--- src/rtl/calc_pkg.sv ---
// ---------------------------------------------------------------------------
// calc_pkg
// Shared definitions for the calculator display stage:
//   - estado_t     : conversion FSM states (OCIOSO, CONVERTE)
//   - N_ITER       : number of double-dabble iterations for an 8-bit value
//   - SEG_*        : active-low 7-segment patterns {g,f,e,d,c,b,a}
//   - AN_*         : active-low one-hot anode enables
//   - ajusta_bcd() : the "add 3 when >= 5" correction applied to one BCD nibble
// ---------------------------------------------------------------------------
package calc_pkg;

  typedef enum logic {
    OCIOSO   = 1'b0,
    CONVERTE = 1'b1
  } estado_t;

  localparam int N_ITER = 8;

  localparam logic [6:0] SEG_0     = 7'b1000000;
  localparam logic [6:0] SEG_1     = 7'b1111001;
  localparam logic [6:0] SEG_2     = 7'b0100100;
  localparam logic [6:0] SEG_3     = 7'b0110000;
  localparam logic [6:0] SEG_4     = 7'b0011001;
  localparam logic [6:0] SEG_5     = 7'b0010010;
  localparam logic [6:0] SEG_6     = 7'b0000010;
  localparam logic [6:0] SEG_7     = 7'b1111000;
  localparam logic [6:0] SEG_8     = 7'b0000000;
  localparam logic [6:0] SEG_9     = 7'b0010000;
  localparam logic [6:0] SEG_BLANK = 7'b1111111;

  localparam logic [2:0] AN_UNIDADE = 3'b110;
  localparam logic [2:0] AN_DEZENA  = 3'b101;
  localparam logic [2:0] AN_CENTENA = 3'b011;

  // A nibble that is 5 or more would overflow past 9 once doubled by the
  // following shift, so it is pre-corrected by adding 3.
  function automatic logic [3:0] ajusta_bcd(input logic [3:0] nibble);
    if (nibble >= 4'd5) begin
      return nibble + 4'd3;
    end
    return nibble;
  endfunction

endpackage

--- src/rtl/decodificador_7seg.sv ---
// ---------------------------------------------------------------------------
// decodificador_7seg
// Combinational BCD to 7-segment decoder for a common-anode display.
// Ports:
//   i_bcd        in  4  BCD digit to show (10..15 are shown blank)
//   i_apagar     in  1  force the digit blank (leading-zero suppression)
//   o_segmentos  out 7  {g,f,e,d,c,b,a}, active-low
// ---------------------------------------------------------------------------
module decodificador_7seg
  import calc_pkg::*;
(
  input  logic [3:0] i_bcd,
  input  logic       i_apagar,
  output logic [6:0] o_segmentos
);

  // Blank is the default so that both the suppression request and any
  // non-decimal nibble leave every segment dark.
  always_comb begin
    o_segmentos = SEG_BLANK;
    if (!i_apagar) begin
      case (i_bcd)
        4'd0:    o_segmentos = SEG_0;
        4'd1:    o_segmentos = SEG_1;
        4'd2:    o_segmentos = SEG_2;
        4'd3:    o_segmentos = SEG_3;
        4'd4:    o_segmentos = SEG_4;
        4'd5:    o_segmentos = SEG_5;
        4'd6:    o_segmentos = SEG_6;
        4'd7:    o_segmentos = SEG_7;
        4'd8:    o_segmentos = SEG_8;
        4'd9:    o_segmentos = SEG_9;
        default: o_segmentos = SEG_BLANK;
      endcase
    end
  end

endmodule

--- src/rtl/conversor_display.sv ---
// ---------------------------------------------------------------------------
// conversor_display
// Captures the 8-bit calculator result, converts it to three BCD digits with
// a sequential shift-and-add-3 engine, and scans a 3-digit common-anode
// 7-segment display with leading-zero blanking. Conversion and scanning run
// independently; the display keeps the last finished result.
// Parameters:
//   DIV_REFRESH  clock cycles each digit stays lit (>= 1)
// Ports:
//   clk        in  1  system clock, rising edge
//   rst_n      in  1  synchronous active-low reset
//   valor      in  8  unsigned value to convert
//   carregar   in  1  capture request, honoured only while idle
//   ocupado    out 1  conversion in progress
//   pronto     out 1  one-cycle pulse when new digits are valid
//   centena    out 4  hundreds BCD digit
//   dezena     out 4  tens BCD digit
//   unidade    out 4  units BCD digit
//   anodos     out 3  active-low one-hot digit enables (bit 0 = units)
//   segmentos  out 7  {g,f,e,d,c,b,a}, active-low
// ---------------------------------------------------------------------------
module conversor_display
  import calc_pkg::*;
#(
  parameter int DIV_REFRESH = 1000
) (
  input  logic       clk,
  input  logic       rst_n,
  input  logic [7:0] valor,
  input  logic       carregar,
  output logic       ocupado,
  output logic       pronto,
  output logic [3:0] centena,
  output logic [3:0] dezena,
  output logic [3:0] unidade,
  output logic [2:0] anodos,
  output logic [6:0] segmentos
);

  localparam int             CNT_W     = (DIV_REFRESH > 1) ? $clog2(DIV_REFRESH) : 1;
  localparam logic [CNT_W-1:0] CNT_MAX = CNT_W'(DIV_REFRESH - 1);
  localparam logic [2:0]     ITER_LAST = 3'(N_ITER - 1);

  estado_t          r_estado;
  logic [19:0]      r_shift;
  logic [2:0]       r_iter;
  logic [CNT_W-1:0] r_cnt;
  logic [1:0]       r_idx;

  logic [19:0]      w_ajustado;
  logic [19:0]      w_deslocado;
  logic [3:0]       w_digito;
  logic             w_apagar;
  logic [2:0]       w_anodo;
  logic [6:0]       w_segmentos;

  // One double-dabble step: correct the three BCD nibbles, then shift the
  // whole register left. The binary part is untouched by the correction.
  always_comb begin
    w_ajustado  = {ajusta_bcd(r_shift[19:16]),
                   ajusta_bcd(r_shift[15:12]),
                   ajusta_bcd(r_shift[11:8]),
                   r_shift[7:0]};
    w_deslocado = w_ajustado << 1;
  end

  // Conversion FSM. The digit registers are written from the result of the
  // final step directly, so they become valid on the same edge that ends the
  // conversion and raises pronto. A request while converting is dropped.
  always_ff @(posedge clk) begin
    if (!rst_n) begin
      r_estado <= OCIOSO;
      r_shift  <= '0;
      r_iter   <= '0;
      ocupado  <= 1'b0;
      pronto   <= 1'b0;
      centena  <= '0;
      dezena   <= '0;
      unidade  <= '0;
    end else begin
      pronto <= 1'b0;
      case (r_estado)
        OCIOSO: begin
          if (carregar) begin
            r_shift  <= {12'b0, valor};
            r_iter   <= '0;
            ocupado  <= 1'b1;
            r_estado <= CONVERTE;
          end
        end
        CONVERTE: begin
          r_shift <= w_deslocado;
          r_iter  <= r_iter + 3'd1;
          if (r_iter == ITER_LAST) begin
            centena  <= w_deslocado[19:16];
            dezena   <= w_deslocado[15:12];
            unidade  <= w_deslocado[11:8];
            pronto   <= 1'b1;
            ocupado  <= 1'b0;
            r_estado <= OCIOSO;
          end
        end
        default: begin
          r_estado <= OCIOSO;
          ocupado  <= 1'b0;
        end
      endcase
    end
  end

  // Refresh timer and scan index. The index walks units, tens, hundreds and
  // is never disturbed by a finished conversion.
  always_ff @(posedge clk) begin
    if (!rst_n) begin
      r_cnt <= '0;
      r_idx <= 2'd0;
    end else if (r_cnt == CNT_MAX) begin
      r_cnt <= '0;
      r_idx <= (r_idx == 2'd2) ? 2'd0 : r_idx + 2'd1;
    end else begin
      r_cnt <= r_cnt + CNT_W'(1);
    end
  end

  // Digit mux with leading-zero suppression: hundreds hide when zero, tens
  // hide only when hundreds are also zero, units always show.
  always_comb begin
    w_digito = unidade;
    w_apagar = 1'b0;
    w_anodo  = AN_UNIDADE;
    case (r_idx)
      2'd0: begin
        w_digito = unidade;
        w_apagar = 1'b0;
        w_anodo  = AN_UNIDADE;
      end
      2'd1: begin
        w_digito = dezena;
        w_apagar = (centena == 4'd0) && (dezena == 4'd0);
        w_anodo  = AN_DEZENA;
      end
      2'd2: begin
        w_digito = centena;
        w_apagar = (centena == 4'd0);
        w_anodo  = AN_CENTENA;
      end
      default: begin
        w_digito = unidade;
        w_apagar = 1'b0;
        w_anodo  = AN_UNIDADE;
      end
    endcase
  end

  decodificador_7seg u_decodificador (
    .i_bcd       (w_digito),
    .i_apagar    (w_apagar),
    .o_segmentos (w_segmentos)
  );

  // Anode and segment pins are registered together so a digit change never
  // shows the old pattern on the new anode.
  always_ff @(posedge clk) begin
    if (!rst_n) begin
      anodos    <= AN_UNIDADE;
      segmentos <= SEG_0;
    end else begin
      anodos    <= w_anodo;
      segmentos <= w_segmentos;
    end
  end

endmodule

--- config.mk ---
export PLATFORM = ihp-sg13g2
export DESIGN_NAME = conversor_display
export DESIGN_NICKNAME = d
export VERILOG_FILES = /design/src/rtl/calc_pkg.sv /design/src/rtl/decodificador_7seg.sv /design/src/rtl/conversor_display.sv
export SDC_FILE = /design/constraint.sdc
export NUM_CORES = 1
export LEC_CHECK = 0
export BUFFER_PORTS_ARGS = -buffer_cell sg13g2_buf_2
export CORE_UTILIZATION = 45
export DETAILED_ROUTE_END_ITERATION = 10
export GPL_TIMING_DRIVEN = 1
export PLACE_DENSITY = 0.68
export SLEW_MARGIN = 30
export SYNTH_ARGS = -nofsm -noshare
export SYNTH_HDL_FRONTEND = slang
export SYNTH_SLANG_ARGS = --single-unit
--- constraint.sdc ---
create_clock -name clk -period 1.1 [get_ports clk]
set_input_delay 0.22 -clock clk [delete_from_list [all_inputs] [get_ports clk]]
set_output_delay 0.22 -clock clk [all_outputs]
set_load 0.01 [all_outputs]
[Word-level counts from Yosys, hierarchy flattened]
Memories as Yosys holds them, arrays and structs flattened.
Cells that the tools add are included.
Word-level totals
  flip-flop bits (word level): 60
  bits in read-only memories: 112
  output and inout bits: 24
  word-level logic and storage cells: 64
  memories: 1
Cells by class
  add/sub/neg operators: 6
  $lt $le $gt $ge: 3
  equality and inequality tests: 6
  mux-type cells: 25
  bitwise logic cells: 2
  reduce and logical (&&, ||, !) cells: 8
Memories
  (name not given): depth 16, bits a word 7, read ports 1, clocked after memory_dff 0, write ports 0, line decodificador_7seg.sv:22  | case (i_bcd)
Operators with widths (count)
  case mux 20 bit (2 select lines): 1
  2-to-1 mux 20 bit: 1
  2-to-1 mux 4 bit: 4
  greater-or-equal comparator 4 x 3 -> 1 bit, second input constant: 3
  case mux 3 bit (2 select lines): 2
  adder 10 x 1 -> 10 bit, second input constant: 1
  equality test 10 bit, second input constant: 1
  2-to-1 mux 3 bit: 3
  adder 4 x 2 -> 4 bit, second input constant: 2
  zero test 4 bit: 2
  2-to-1 mux 1 bit: 8
  case mux 4 bit (2 select lines): 1
  2-to-1 mux 6 bit: 1
  case mux 1 bit (2 select lines): 3
  AND reduction 2 bit: 3
  OR reduction 2 bit: 2
  adder 3 x 1 -> 3 bit, second input constant: 1
  adder 3 x 2 -> 3 bit, second input constant: 1
  equality test 3 bit, second input constant: 1
  adder 2 x 1 -> 2 bit, second input constant: 1
  equality test 2 x 1 -> 1 bit, second input constant: 1
  equality test 2 bit, second input constant: 1
  2-to-1 mux 2 bit: 1
  != test 2 x 1 -> 1 bit, second input constant: 1
  other kinds (3): 4

[Longest topological paths before layout]
Gate-level depths: netlist of run 1.
  depth after elaboration: 4
  mapped depth: 8
  gate-level depth less buffers: 5

[By module]
Synthesis of run 1 repeated with hierarchy kept, for this count alone.
Second synthesis, totals
  cells, all modules: 331
  area total of the unflattened synthesis: 5555.2 sq um
Modules (own cells, without submodules)
  conversor_display: instances 1, cells an instance 298, area each 5194.1 sq um, seq. area each 2939.3 sq um
  decodificador_7seg: instances 1, cells an instance 33, area each 361.1 sq um, seq. area each 0.0 sq um

[Worst setup path before layout of run 1]
Ideal clock, no wire load.
  path kind: reg2reg
  from: register r_idx[0]
  to: register segmentos[3]
  library setup time: 120 ps
  data arrival time: 969 ps
  required time: 980 ps
  slack: 11 ps
  stages on the path, launching flop included: 6
  cells stage by stage: dfrbpq_1 > xnor2_1 > nand2b_1 > a221oi_1 > o21ai_1 > nand3_1
Between the ends
  longest elaborated chain between the ends: 4
  elaborated cells between the ends (all ways): 6
  classes of those cells: eq/ne: 2; mux: 3; memory: 1
RTL lines
  start: declaration: line conversor_display.sv:48  | logic [1:0] r_idx;
  start signal: assignment: line conversor_display.sv:119  | r_idx <= (r_idx == 2'd2) ? 2'd0 : r_idx + 2'd1;
  equality test 2 bit or equality test 2 x 1 -> 1 bit (tied branches): line conversor_display.sv:131  | case (r_idx)
  case mux 4 bit (2 select lines): line conversor_display.sv:131
  memory read (16 x 7 bit)
  2-to-1 mux 6 bit *: line decodificador_7seg.sv:21  | if (!i_apagar) begin
  end signal: assignment: line conversor_display.sv:169  | segmentos <= w_segmentos;
  end: declaration: line conversor_display.sv:37  | output logic [6:0] segmentos
Mark *: on every way between the ends. The rest lies on a longest branch, timed or not.
A chain may end at the register's enable or synchronous reset.

[Final worst setup path of run 1]
  from: register r_idx[1]
  to: register segmentos[5]
Same word-level chain as after synthesis.

==> results of run 1 <==
through the flow:
step / setup slack, ns / hold WS [ns] / cells / power [uW] / util, %
floorplan: 0.0109 / 0.269 / 413 / 3120 / -
global placement: 0.00969 / 0.279 / 486 / 3180 / 54.8
detailed placement: -0.0296 / 0.292 / 486 / 3190 / 54.8
CTS: 0.00591 / 0.0572 / 508 / 4940 / 58.3
global route: -0.0571 / 0.0457 / 524 / 5070 / 59.7
finish: -0.00217 / 0.0741 / 524 / 4890 / 59.7
synth_stat cells, drive strengths merged, types with 7 or more instances:
cell type,n
a21oi,46
nor2b,7
nand2,38
buf,18
a22oi,11
a21o,7
and2,7
mux2,11
nand3,8
nor3,16
o21ai,27
dfrbpq,60
nor2,47
inv,16
where the power goes:
| group | internal, uW | switching (uW) | total, uW |
|---|---|---|---|
| clock network | 1100 | 628 | 1730 |
| registers | 2980 | 13.4 | 2990 |
| logic | 64.9 | 105 | 170 |
critical path, stage by stage, from the launching register on:
cell,delay (ns)
dfrbpq_2,0.21
nor2b_2,0.15
buf_1,0.10
a22oi_1,0.13
buf_1,0.11
a221oi_1,0.14
nor3_1,0.08
a21oi_1,0.06
final timing paths:
| path | start | endpoint | cells past startpoint |
|---|---|---|---|
| min | valor[0] | r_shift[0] | 3 |
| min reg2reg | r_shift[6] | r_shift[7] | 2 |
| max | r_idx[1] | segmentos[5] | 7 |
| max reg2reg | r_idx[1] | segmentos[5] | 7 |
sequential cells by signal (all words and copies together) (netlist names), 2 cells and up:
signal and cells:
r_cnt 10, r_iter 3, dezena 4, segmentos 7, r_idx 2, unidade 4
r_shift 20, anodos 3, centena 4
per-layer routing:
layer,vias to the layer above,track usage [%],share of wire (%)
Metal1,1541,-,-
Metal2,1252,17.3,54
Metal3,75,10.2,43
Metal4,2,0.128,3.4
Metal5,-,0,0.029
final cells by class:
| class | instances | area, um^2 | area share (%) |
|---|---|---|---|
| Clock inverter | 4 | 21.8 | 0.297 |
| Timing Repair Buffer | 108 | 929 | 12.7 |
| Tie cell | 60 | 435 | 5.95 |
| Multi-Input combinational cell | 259 | 2510 | 34.3 |
| Sequential cell | 60 | 2940 | 40.2 |
| Clock buffer | 17 | 392 | 5.35 |
| Inverter | 16 | 87.1 | 1.19 |
cell families (layout without fill, tap and decap cells):
family | count (synthesis) | in the layout | share of synthesized area (%)
AO/OA/AOI/OAI | 94 | 94 | 16.1
XOR/XNOR | 12 | 12 | 3.07
buffers and inverters | 34 | 145 | 4.16
flip-flops | 60 | 60 | 51.8
multiplexers | 11 | 11 | 3.52
other | 1 | 60 | 0.128
AND/OR/NAND/NOR | 142 | 142 | 21.2
what timing repair did:
item | CTS | global route
hold buffers | 0 | 0
cloned | 0 | 0
setup buffers | 1 | 16
resized for setup | 3 | 8
pin swaps | 1 | 13
endpoints found under the setup margin | 6 | 13
==> metrics.md, run 1 <==
| Metric | Value |
|---|---|
| DP HPWL | `7600 um` |
| WP data arrival | `1.31 ns` |
| Yosys warns | `1` |
| Final WL | `approximately 10,000 um` |
| Top cells by area, synth | `dfrbpq_1, a21oi_1, nor2_1` |
| Primary FF master, synth | `dfrbpq_1` |
| RSZ-0062 raised after global routing | `true` |
| Cell area after layout | `about 7300 um^2` |
| Row cnt | `29` |
| All-Layer GR Usage | `6.69%` |
| Endpoint class of the critical path | `flop` |
| Setup TNS | `-0.00217 ns` |
| Pins Over Slew Limit | `0` |
| Status | `finished, violations left` |
| Routed wl Metal4 | `348 um` |
| Pleak | `0.344 uW` |
| Die area | `21,700 um^2` |
| Worst R2R Setup Slack | `-0.002 ns` |
| H-tree depth | `4` |
| Die Span Y | `147 um` |
| Synthesized instance count | `354` |
| DRC | `0` |
| Setup Crit Path Kind | `reg -> reg` |
| Largest net degree at the start of global routing | `17` |
| Vias post-DR | `2,870` |
| Failing checks | `max-fanout violations, negative setup slack` |
| #FFs+latches synth | `60` |
| Clk sinks | `60` |
| Initial DRC count | `about 180` |
| First-pass GRT wire length | `16,400 um` |
| N_taps | `0` |
| Antenna violations before repair | `0` |
| VDD IR max | `around 0.011 V` |
| Die W | `about 150 um` |
| Top-Level Pins | `35` |
| Wire length on Metal2 | `approximately 5500 um` |
| DR WL Metal3 | `4350 um` |
| Clock Skew | `0.00490 ns` |
| Gr ovfl total | `0` |
| Seq/Total Area, Yosys | `between 50% and 60%` |
| Avg Inst Size Synth | `16.0 um^2` |
| Avg Vias per Cell | `5.48` |
| Slew @ Worst Pin | `approximately 0.22 ns` |
| Core ar. | `12,300 um^2` |
| Max cap viols | `0` |
| Vias in the first global route | `2,749` |
| Max Fclk | `roughly 910 MHz` |
| Layout Nets | `around 530` |
| PnR worst setup slack | `-0.00217 ns` |
| Setup violators final | `1` |
| Max_slew headroom | `91.2%` |
| Clock root buffer | `buf_4` |
| CP startpoint kind | `flop` |
| Final period util | `100%` |
| Cell Pwr Density | `668 nW/um^2` |
| TritonRoute pass-1 iters | `4` |
| Starting Density | `between 40% and 50%` |
| Clk slew on worst S/H paths | `about 0.030 ns` |
| Most common cell after layout, fill and taps aside | `tiehi` |
| Final Hold Vio Count | `0` |
| Worst Path Required | `~1.3 ns` |
| Gpl congestion | `roughly 0.48` |
| Min cycle time layout | `1.10 ns` |
| Max-fanout violation count | `1` |
| Distinct cell type count after synthesis | `31` |
| Syn Std Cell Area | `5680 um^2` |
| ANT nets after route | `0` |
| Port bufs | `34` |
| Synthesis-to-finish area growth | `29.0%` |
| # diodes | `0` |
| Wire per inst | `19.4 um` |
| Share of layout cells above drive strength 1 | `14.9%` |
| Fillcell total | `666` |
| Dpl cell area | `6720 um^2` |
| Clk Latency, worst-skew pair | `0.33 ns` |
| Largest fanout on the critical path | `5` |
| Maximum clock path buffer count | `2` |
| Most frequent cells in the layout | `tiehi, dfrbpq_1, buf_1` |
| CTS buffer count | `17` |
| Post-synth top area share | `51.8%` |
| CTS tree | `done` |
| Cell taking the most area after synthesis | `dfrbpq_1` |
| HP Class | `in -> reg` |
Power figures use the tool's default switching activity.
==> run 2: changes to the inputs <==
==> constraint.sdc (replaced) <==
create_clock -name clk -period 1.1 [get_ports clk]
set_input_delay 0 -clock clk [delete_from_list [all_inputs] [get_ports clk]]
set_output_delay 0 -clock clk [all_outputs]
set_load 0.01 [all_outputs]
==> run 2 against run 1 <==
  * The flow still finishes with violations (max-fanout violations, negative setup slack)
  * Die area unchanged
  * Flip-flop and latch count unchanged
  * Cell area up 1.6%
  * Sequential share of layout area decreased by 0.63 points
  * Clock skew grew 0.00065 ns
  * Count of clock-buffer cells in the layout unchanged
  * Critical path type unchanged
  * Critical endpoint is now segmentos[6]
==> metrics.md, run 2 (synthesized netlist as in run 1, its figures left out) <==
| Metric | Value |
|---|---|
| Fillcell total | `between 600 and 700` |
| Final Hold Vio Count | `0` |
| N_taps | `0` |
| Gr ovfl total | `0` |
| Routed wl Metal4 | `701 um` |
| Final period util | `102%` |
| Max-fanout violation count | `1` |
| Most frequent cells in the layout | `tiehi, dfrbpq_1, buf_1` |
| Final hold slack | `about 0.23 ns` |
| Vias in the first global route | `2,776` |
| Antenna violations before repair | `0` |
| Slew @ Worst Pin | `between 0.2 and 0.25 ns` |
| Core ar. | `12,300 um^2` |
| Clock Skew | `about 0.0056 ns` |
| Cell area after layout | `~7400 um^2` |
| Wire per inst | `19.8 um` |
| Largest net degree at the start of global routing | `17` |
| Failing checks | `max-fanout violations, negative setup slack` |
| DRC | `0` |
| DP HPWL | `7630 um` |
| # diodes | `0` |
| Clock network fraction of total power | `35.2%` |
| TritonRoute pass-1 iters | `4` |
| CP Cell Sequence | `buf_2 > mux2_1 > mux2_2 > and3_1 > nor3_1 > nand3_1` |
| Largest Register | `r_shift` |
| Clk sinks | `60` |
| RSZ-0062 raised after global routing | `true` |
| CP startpoint kind | `flop` |
| First-pass GRT wire length | `16,700 um` |
| Endpoint class of the critical path | `flop` |
| Max Fclk | `894 MHz` |
| Slowest-stage cell, CP | `dfrbpq_2` |
| Biggest regs | `r_shift x20, r_cnt x10, segmentos x7` |
| Largest fanout on the critical path | `8` |
| VDD IR max | `0.00694 V` |
| Max cap viols | `0` |
| WP data arrival | `~1.3 ns` |
| Int Power | `4160 uW` |
| Sequential fraction of design power | `60.9%` |
| Cell Pwr Density | `660 nW/um^2` |
| Final non-filler cell total | `529` |
| NetSw | `~750 uW` |
| Dpl cell area | `6670 um^2` |
| Die area | `21,700 um^2` |
| Pins Over Slew Limit | `0` |
| Max reg flops | `20` |
| Worst Path Required | `1.30 ns` |
| Port bufs | `34` |
| Setup Crit Path Kind | `reg -> reg` |
| Area taken by multi-input logic gates | `roughly 2500 um^2` |
| CTS buffer count | `17` |
| Wire length on Metal2 | `5410 um` |
| Maximum clock path buffer count | `2` |
| PnR worst setup slack | `-0.0186 ns` |
| Die Span Y | `147 um` |
| Setup TNS | `-0.0602 ns` |
| CTS tree | `done` |
| Synthesis-to-finish area growth | `31.0%` |
| Avg Vias per Cell | `5.52` |
| Share of layout cells above drive strength 1 | `between 10% and 20%` |
| Most common cell after layout, fill and taps aside | `tiehi` |
| Clk Latency, worst-skew pair | `0.33 ns` |
| Layout Nets | `about 540` |
| Die W | `~150 um` |
| Placed insts | `483` |
| Min cycle time layout | `1.12 ns` |
| H-tree depth | `4` |
| DR WL Metal3 | `4360 um` |
| Starting Density | `46.3%` |
| Max_slew headroom | `about nine tenths` |
| Vias post-DR | `2,918` |
| Clock root buffer | `buf_4` |
| Reg area | `2940 um^2` |
| Switching Fraction | `around 15%` |
| Clk slew on worst S/H paths | `0.03 ns` |
| Final WL | `about 10,000 um` |
| Top-Level Pins | `35` |
| Pleak | `~0.34 uW` |
| Row cnt | `29` |
| Combinational Power Share | `3.9%` |
| HP Class | `in -> reg` |
| ANT nets after route | `0` |
| Status | `finished, violations left` |
| All-Layer GR Usage | `6.71%` |
| Setup violators final | `6` |
| Slowest cell delay on critical path | `0.21 ns` |
| Initial DRC count | `roughly 270` |
| Pre-CTS WS | `-0.0432 ns` |
| Gpl congestion | `0.466` |
[run 2: layout make-up]
type / instances / share of cell area, %
inverter: 16 / 1.17
timing repair buffer: 113 / 14.0
tie: 60 / 5.86
multi-input combinational: 259 / 33.9
clock inverter: 4 / 0.293
clock buffer: 17 / 5.27
sequential: 60 / 39.6
[run 2: final timing paths]
| path | from | endpoint | slack [ns] | cells after the start |
|---|---|---|---|---|
| worst min-delay path | valor[0] | r_shift[0] | 0.23 | 4 |
| worst max-delay path | r_idx[1] | segmentos[6] | -0.02 | 6 |
| worst min register to register | r_shift[1] | r_shift[2] | 0.30 | 2 |
| worst max register to register | r_idx[1] | segmentos[6] | -0.02 | 6 |
[run 2: layer usage]
layer	track usage, %	vias to the layer above	part of all wire, %
Metal5	0	-	0
Metal4	0.128	0	6.7
Metal3	10.2	113	42
Metal2	17.4	1252	52
Metal1	-	1553	-
[run 2: power by group through the flow]
stage          sequential [uW]  combinational (uW)  clock [uW]
6_report                  2990                 189        1730
5_1_grt                   2990                 213        1880
4_1_cts                   2990                 183        1770
3_5_place_dp              3020                 161           0
3_3_place_gp              3020                 157           0
2_1_floorplan             3020                 104           0
[run 2: repair_timing]
item                                   CTS  global route
endpoints found under the hold margin   13             0
hold buffers                            10             0
setup endpoints to repair                7            21
pin swaps                                5            14
setup buffers                            5            10
gates resized for setup                  6             9
[run 2: per-stage QoR]
step	utilization, %	power [uW]
after floorplan	-	3120
after global placement	54.4	3170
after detailed placement	54.4	3180
after CTS	59.6	4940
after global routing	60.7	5080
final	60.7	4910
[run 2: critical path, delay by kind of cell, from the launching register on]
family	cells	cell delay, ns
AND/OR/NAND/NOR	3	0.32
buffers and inverters	1	0.10
flip-flops	1	0.21
multiplexers	2	0.37
==> run 3: changes to the inputs <==
CORE_UTILIZATION = 44   (was 45)
PLACE_DENSITY = 0.66   (was 0.68)
==> run 3 against run 2 <==
  * The flow still finishes with violations (max-fanout violations, negative setup slack)
  * Cell area grew 1.2%
  * Count of clock-buffer cells in the layout is the same
  * First-iteration DRC count grew 1.1%
  * Power grew 0.28%
  * Maximum frequency shrank 2.3%
  * Sequential share of layout area shrank 0.49 points
  * Flip-flop and latch count is the same
  * Register-to-register slack lost 0.03 ns
  * Critical endpoint unchanged
==> metrics.md, run 3 (synthesized netlist as in run 1, its figures left out) <==
| Metric | Value |
|---|---|
| CTS tree | `done` |
| Starting Density | `between 40% and 50%` |
| NetSw | `754 uW` |
| Largest Register | `r_shift` |
| Avg Vias per Cell | `roughly 5.5` |
| Most common cell after layout, fill and taps aside | `tiehi` |
| CP startpoint kind | `flop` |
| Clk Latency, worst-skew pair | `0.33 ns` |
| TritonRoute pass-1 iters | `4` |
| Status | `finished, violations left` |
| CTS buffer count | `17` |
| Int Power | `4170 uW` |
| Initial DRC count | `268` |
| Critical Path Start | `r_idx[1]` |
| HP Class | `in -> reg` |
| Pins Over Slew Limit | `0` |
| Top-Level Pins | `35` |
| Vias post-DR | `2,931` |
| Largest net degree at the start of global routing | `17` |
| Final WL | `10,600 um` |
| Endpoint class of the critical path | `flop` |
| Failing checks | `max-fanout violations, negative setup slack` |
| Setup violators final | `4` |
| Die W | `149 um` |
| Antenna violations before repair | `0` |
| Slowest-stage cell, CP | `dfrbpq_2` |
| Layout Nets | `~540` |
| Core ar. | `12,400 um^2` |
| Power, Total | `4920 uW` |
| Maximum clock path buffer count | `2` |
| N_taps | `0` |
| Final period util | `104%` |
| R2R Path Start | `r_idx[1]` |
| Clock Skew | `0.00343 ns` |
| Family with the most delay on the worst path | `simple AND/OR/NAND/NOR gates` |
| Vias in the first global route | `2,840` |
| Switching Fraction | `15.3%` |
| All-Layer GR Usage | `6.92%` |
| Clk slew on worst S/H paths | `0.03 ns` |
| Max Fclk | `873 MHz` |
| Worst R2R Setup Slack | `-0.05 ns` |
| Slew @ Worst Pin | `around 0.33 ns` |
| Share of layout cells above drive strength 1 | `15.9%` |
| Setup Crit Path Kind | `reg -> reg` |
| Clock network fraction of total power | `35.3%` |
| Die area | `between 20,000 and 25,000 um^2` |
| Gr ovfl total | `0` |
| Fillcell total | `669` |
| Worst Path Required | `1.31 ns` |
| Setup TNS | `-0.0968 ns` |
| Largest fanout on the critical path | `6` |
| Slowest cell delay on critical path | `0.22 ns` |
| Wire per inst | `between 15 and 20 um` |
| DRC | `0` |
| Pre-CTS WS | `-0.0598 ns` |
| First-pass GRT wire length | `~17,000 um` |
| Max cap viols | `0` |
| Max-fanout violation count | `1` |
| Core Util, Final | `60.6%` |
| Max reg flops | `20` |
| Cell Pwr Density | `654 nW/um^2` |
| PnR worst setup slack | `-0.0455 ns` |
| Row cnt | `29` |
| Max_slew headroom | `86.6%` |
| DP HPWL | `7750 um` |
| WP data arrival | `around 1.4 ns` |
| VDD IR max | `0.0117 V` |
| Gpl congestion | `about 0.52` |
| Clk sinks | `60` |
| H-tree depth | `4` |
| Synthesis-to-finish area growth | `32.7%` |
| ANT nets after route | `0` |
| # diodes | `0` |
| Pleak | `0.345 uW` |
| Die Span Y | `approximately 150 um` |
| Biggest regs | `r_shift x20, r_cnt x10, segmentos x7` |
| Combinational Power Share | `4.0%` |
| Clock root buffer | `buf_4` |
| RSZ-0062 raised after global routing | `true` |
| CP Cell Sequence | `buf_1 > mux2_1 > mux2_2 > and3_1 > nor3_1 > nand3_1` |
| Buf/Inv on CP | `1` |
| Min-delay src | `valor[0]` |
| Final Hold Vio Count | `0` |
| Port bufs | `34` |
| Sequential fraction of design power | `60.7%` |
| Most frequent cells in the layout | `tiehi, dfrbpq_1, buf_1` |
| Min cycle time layout | `1.15 ns` |
[run 3: cell count changes in the layout (fill, tap and decap cells not counted), sizes merged]
| cell | before | now |
|---|---|---|
| buf | 120 | 126 |
[run 3: power groups by stage]
stage	Sequential [uW]	Clock, uW	Combinational, uW
after floorplan	3020	0	104
after global placement	3020	0	169
after detailed placement	3020	0	171
after CTS	2990	1790	193
after global routing	2990	1910	222
final	2990	1740	197
[run 3: cell type report]
| class | instances | area, um^2 | area share (%) |
|---|---|---|---|
| clock inverter | 4 | 21.8 | 0.289 |
| inverter | 16 | 87.1 | 1.16 |
| clock buffer | 17 | 392 | 5.20 |
| timing repair buffer | 119 | 1110 | 14.8 |
| sequential | 60 | 2940 | 39.1 |
| tie | 60 | 435 | 5.78 |
| multi-input combinational | 259 | 2540 | 33.7 |
[run 3: what timing repair did]
action                     CTS  global route
setup endpoints to repair    6            22
hold endpoints to repair    15             0
cloned                       0             0
setup buffers                3            12
hold buffers                10             0
gates resized for setup      4            13
pin swaps                    3            18
[run 3: per-layer routing]
metal / routed length, um / global-route usage, % / up-vias
Metal5: 0 / 0 / -
Metal4: 591 / 0.0208 / 0
Metal3: 4330 / 10.1 / 119
Metal2: 5700 / 18.6 / 1248
Metal1: - / - / 1564
[run 3: through the flow]
stage	instances	instance area, um^2	hold slack [ns]
floorplan	413	6100	0.0812
global placement	489	6750	0.188
detailed placement	489	6750	0.195
CTS	523	7370	0.216
global route	535	7530	0.233
finish	535	7530	0.237
[run 3: worst paths after layout]
| kind | endpoint | depth (start not counted) |
|---|---|---|
| min | r_shift[0] | 4 |
| max reg2reg | segmentos[6] | 6 |
| max | segmentos[6] | 6 |
| min reg2reg | r_shift[6] | 2 |
[run 3: worst register-to-register path: cells and delay by family, from the launching register on]
family        cells  stage delay [ns]
mux               2             0.35
simple gates      3             0.37
flops             1             0.22
buf+inv           1             0.08
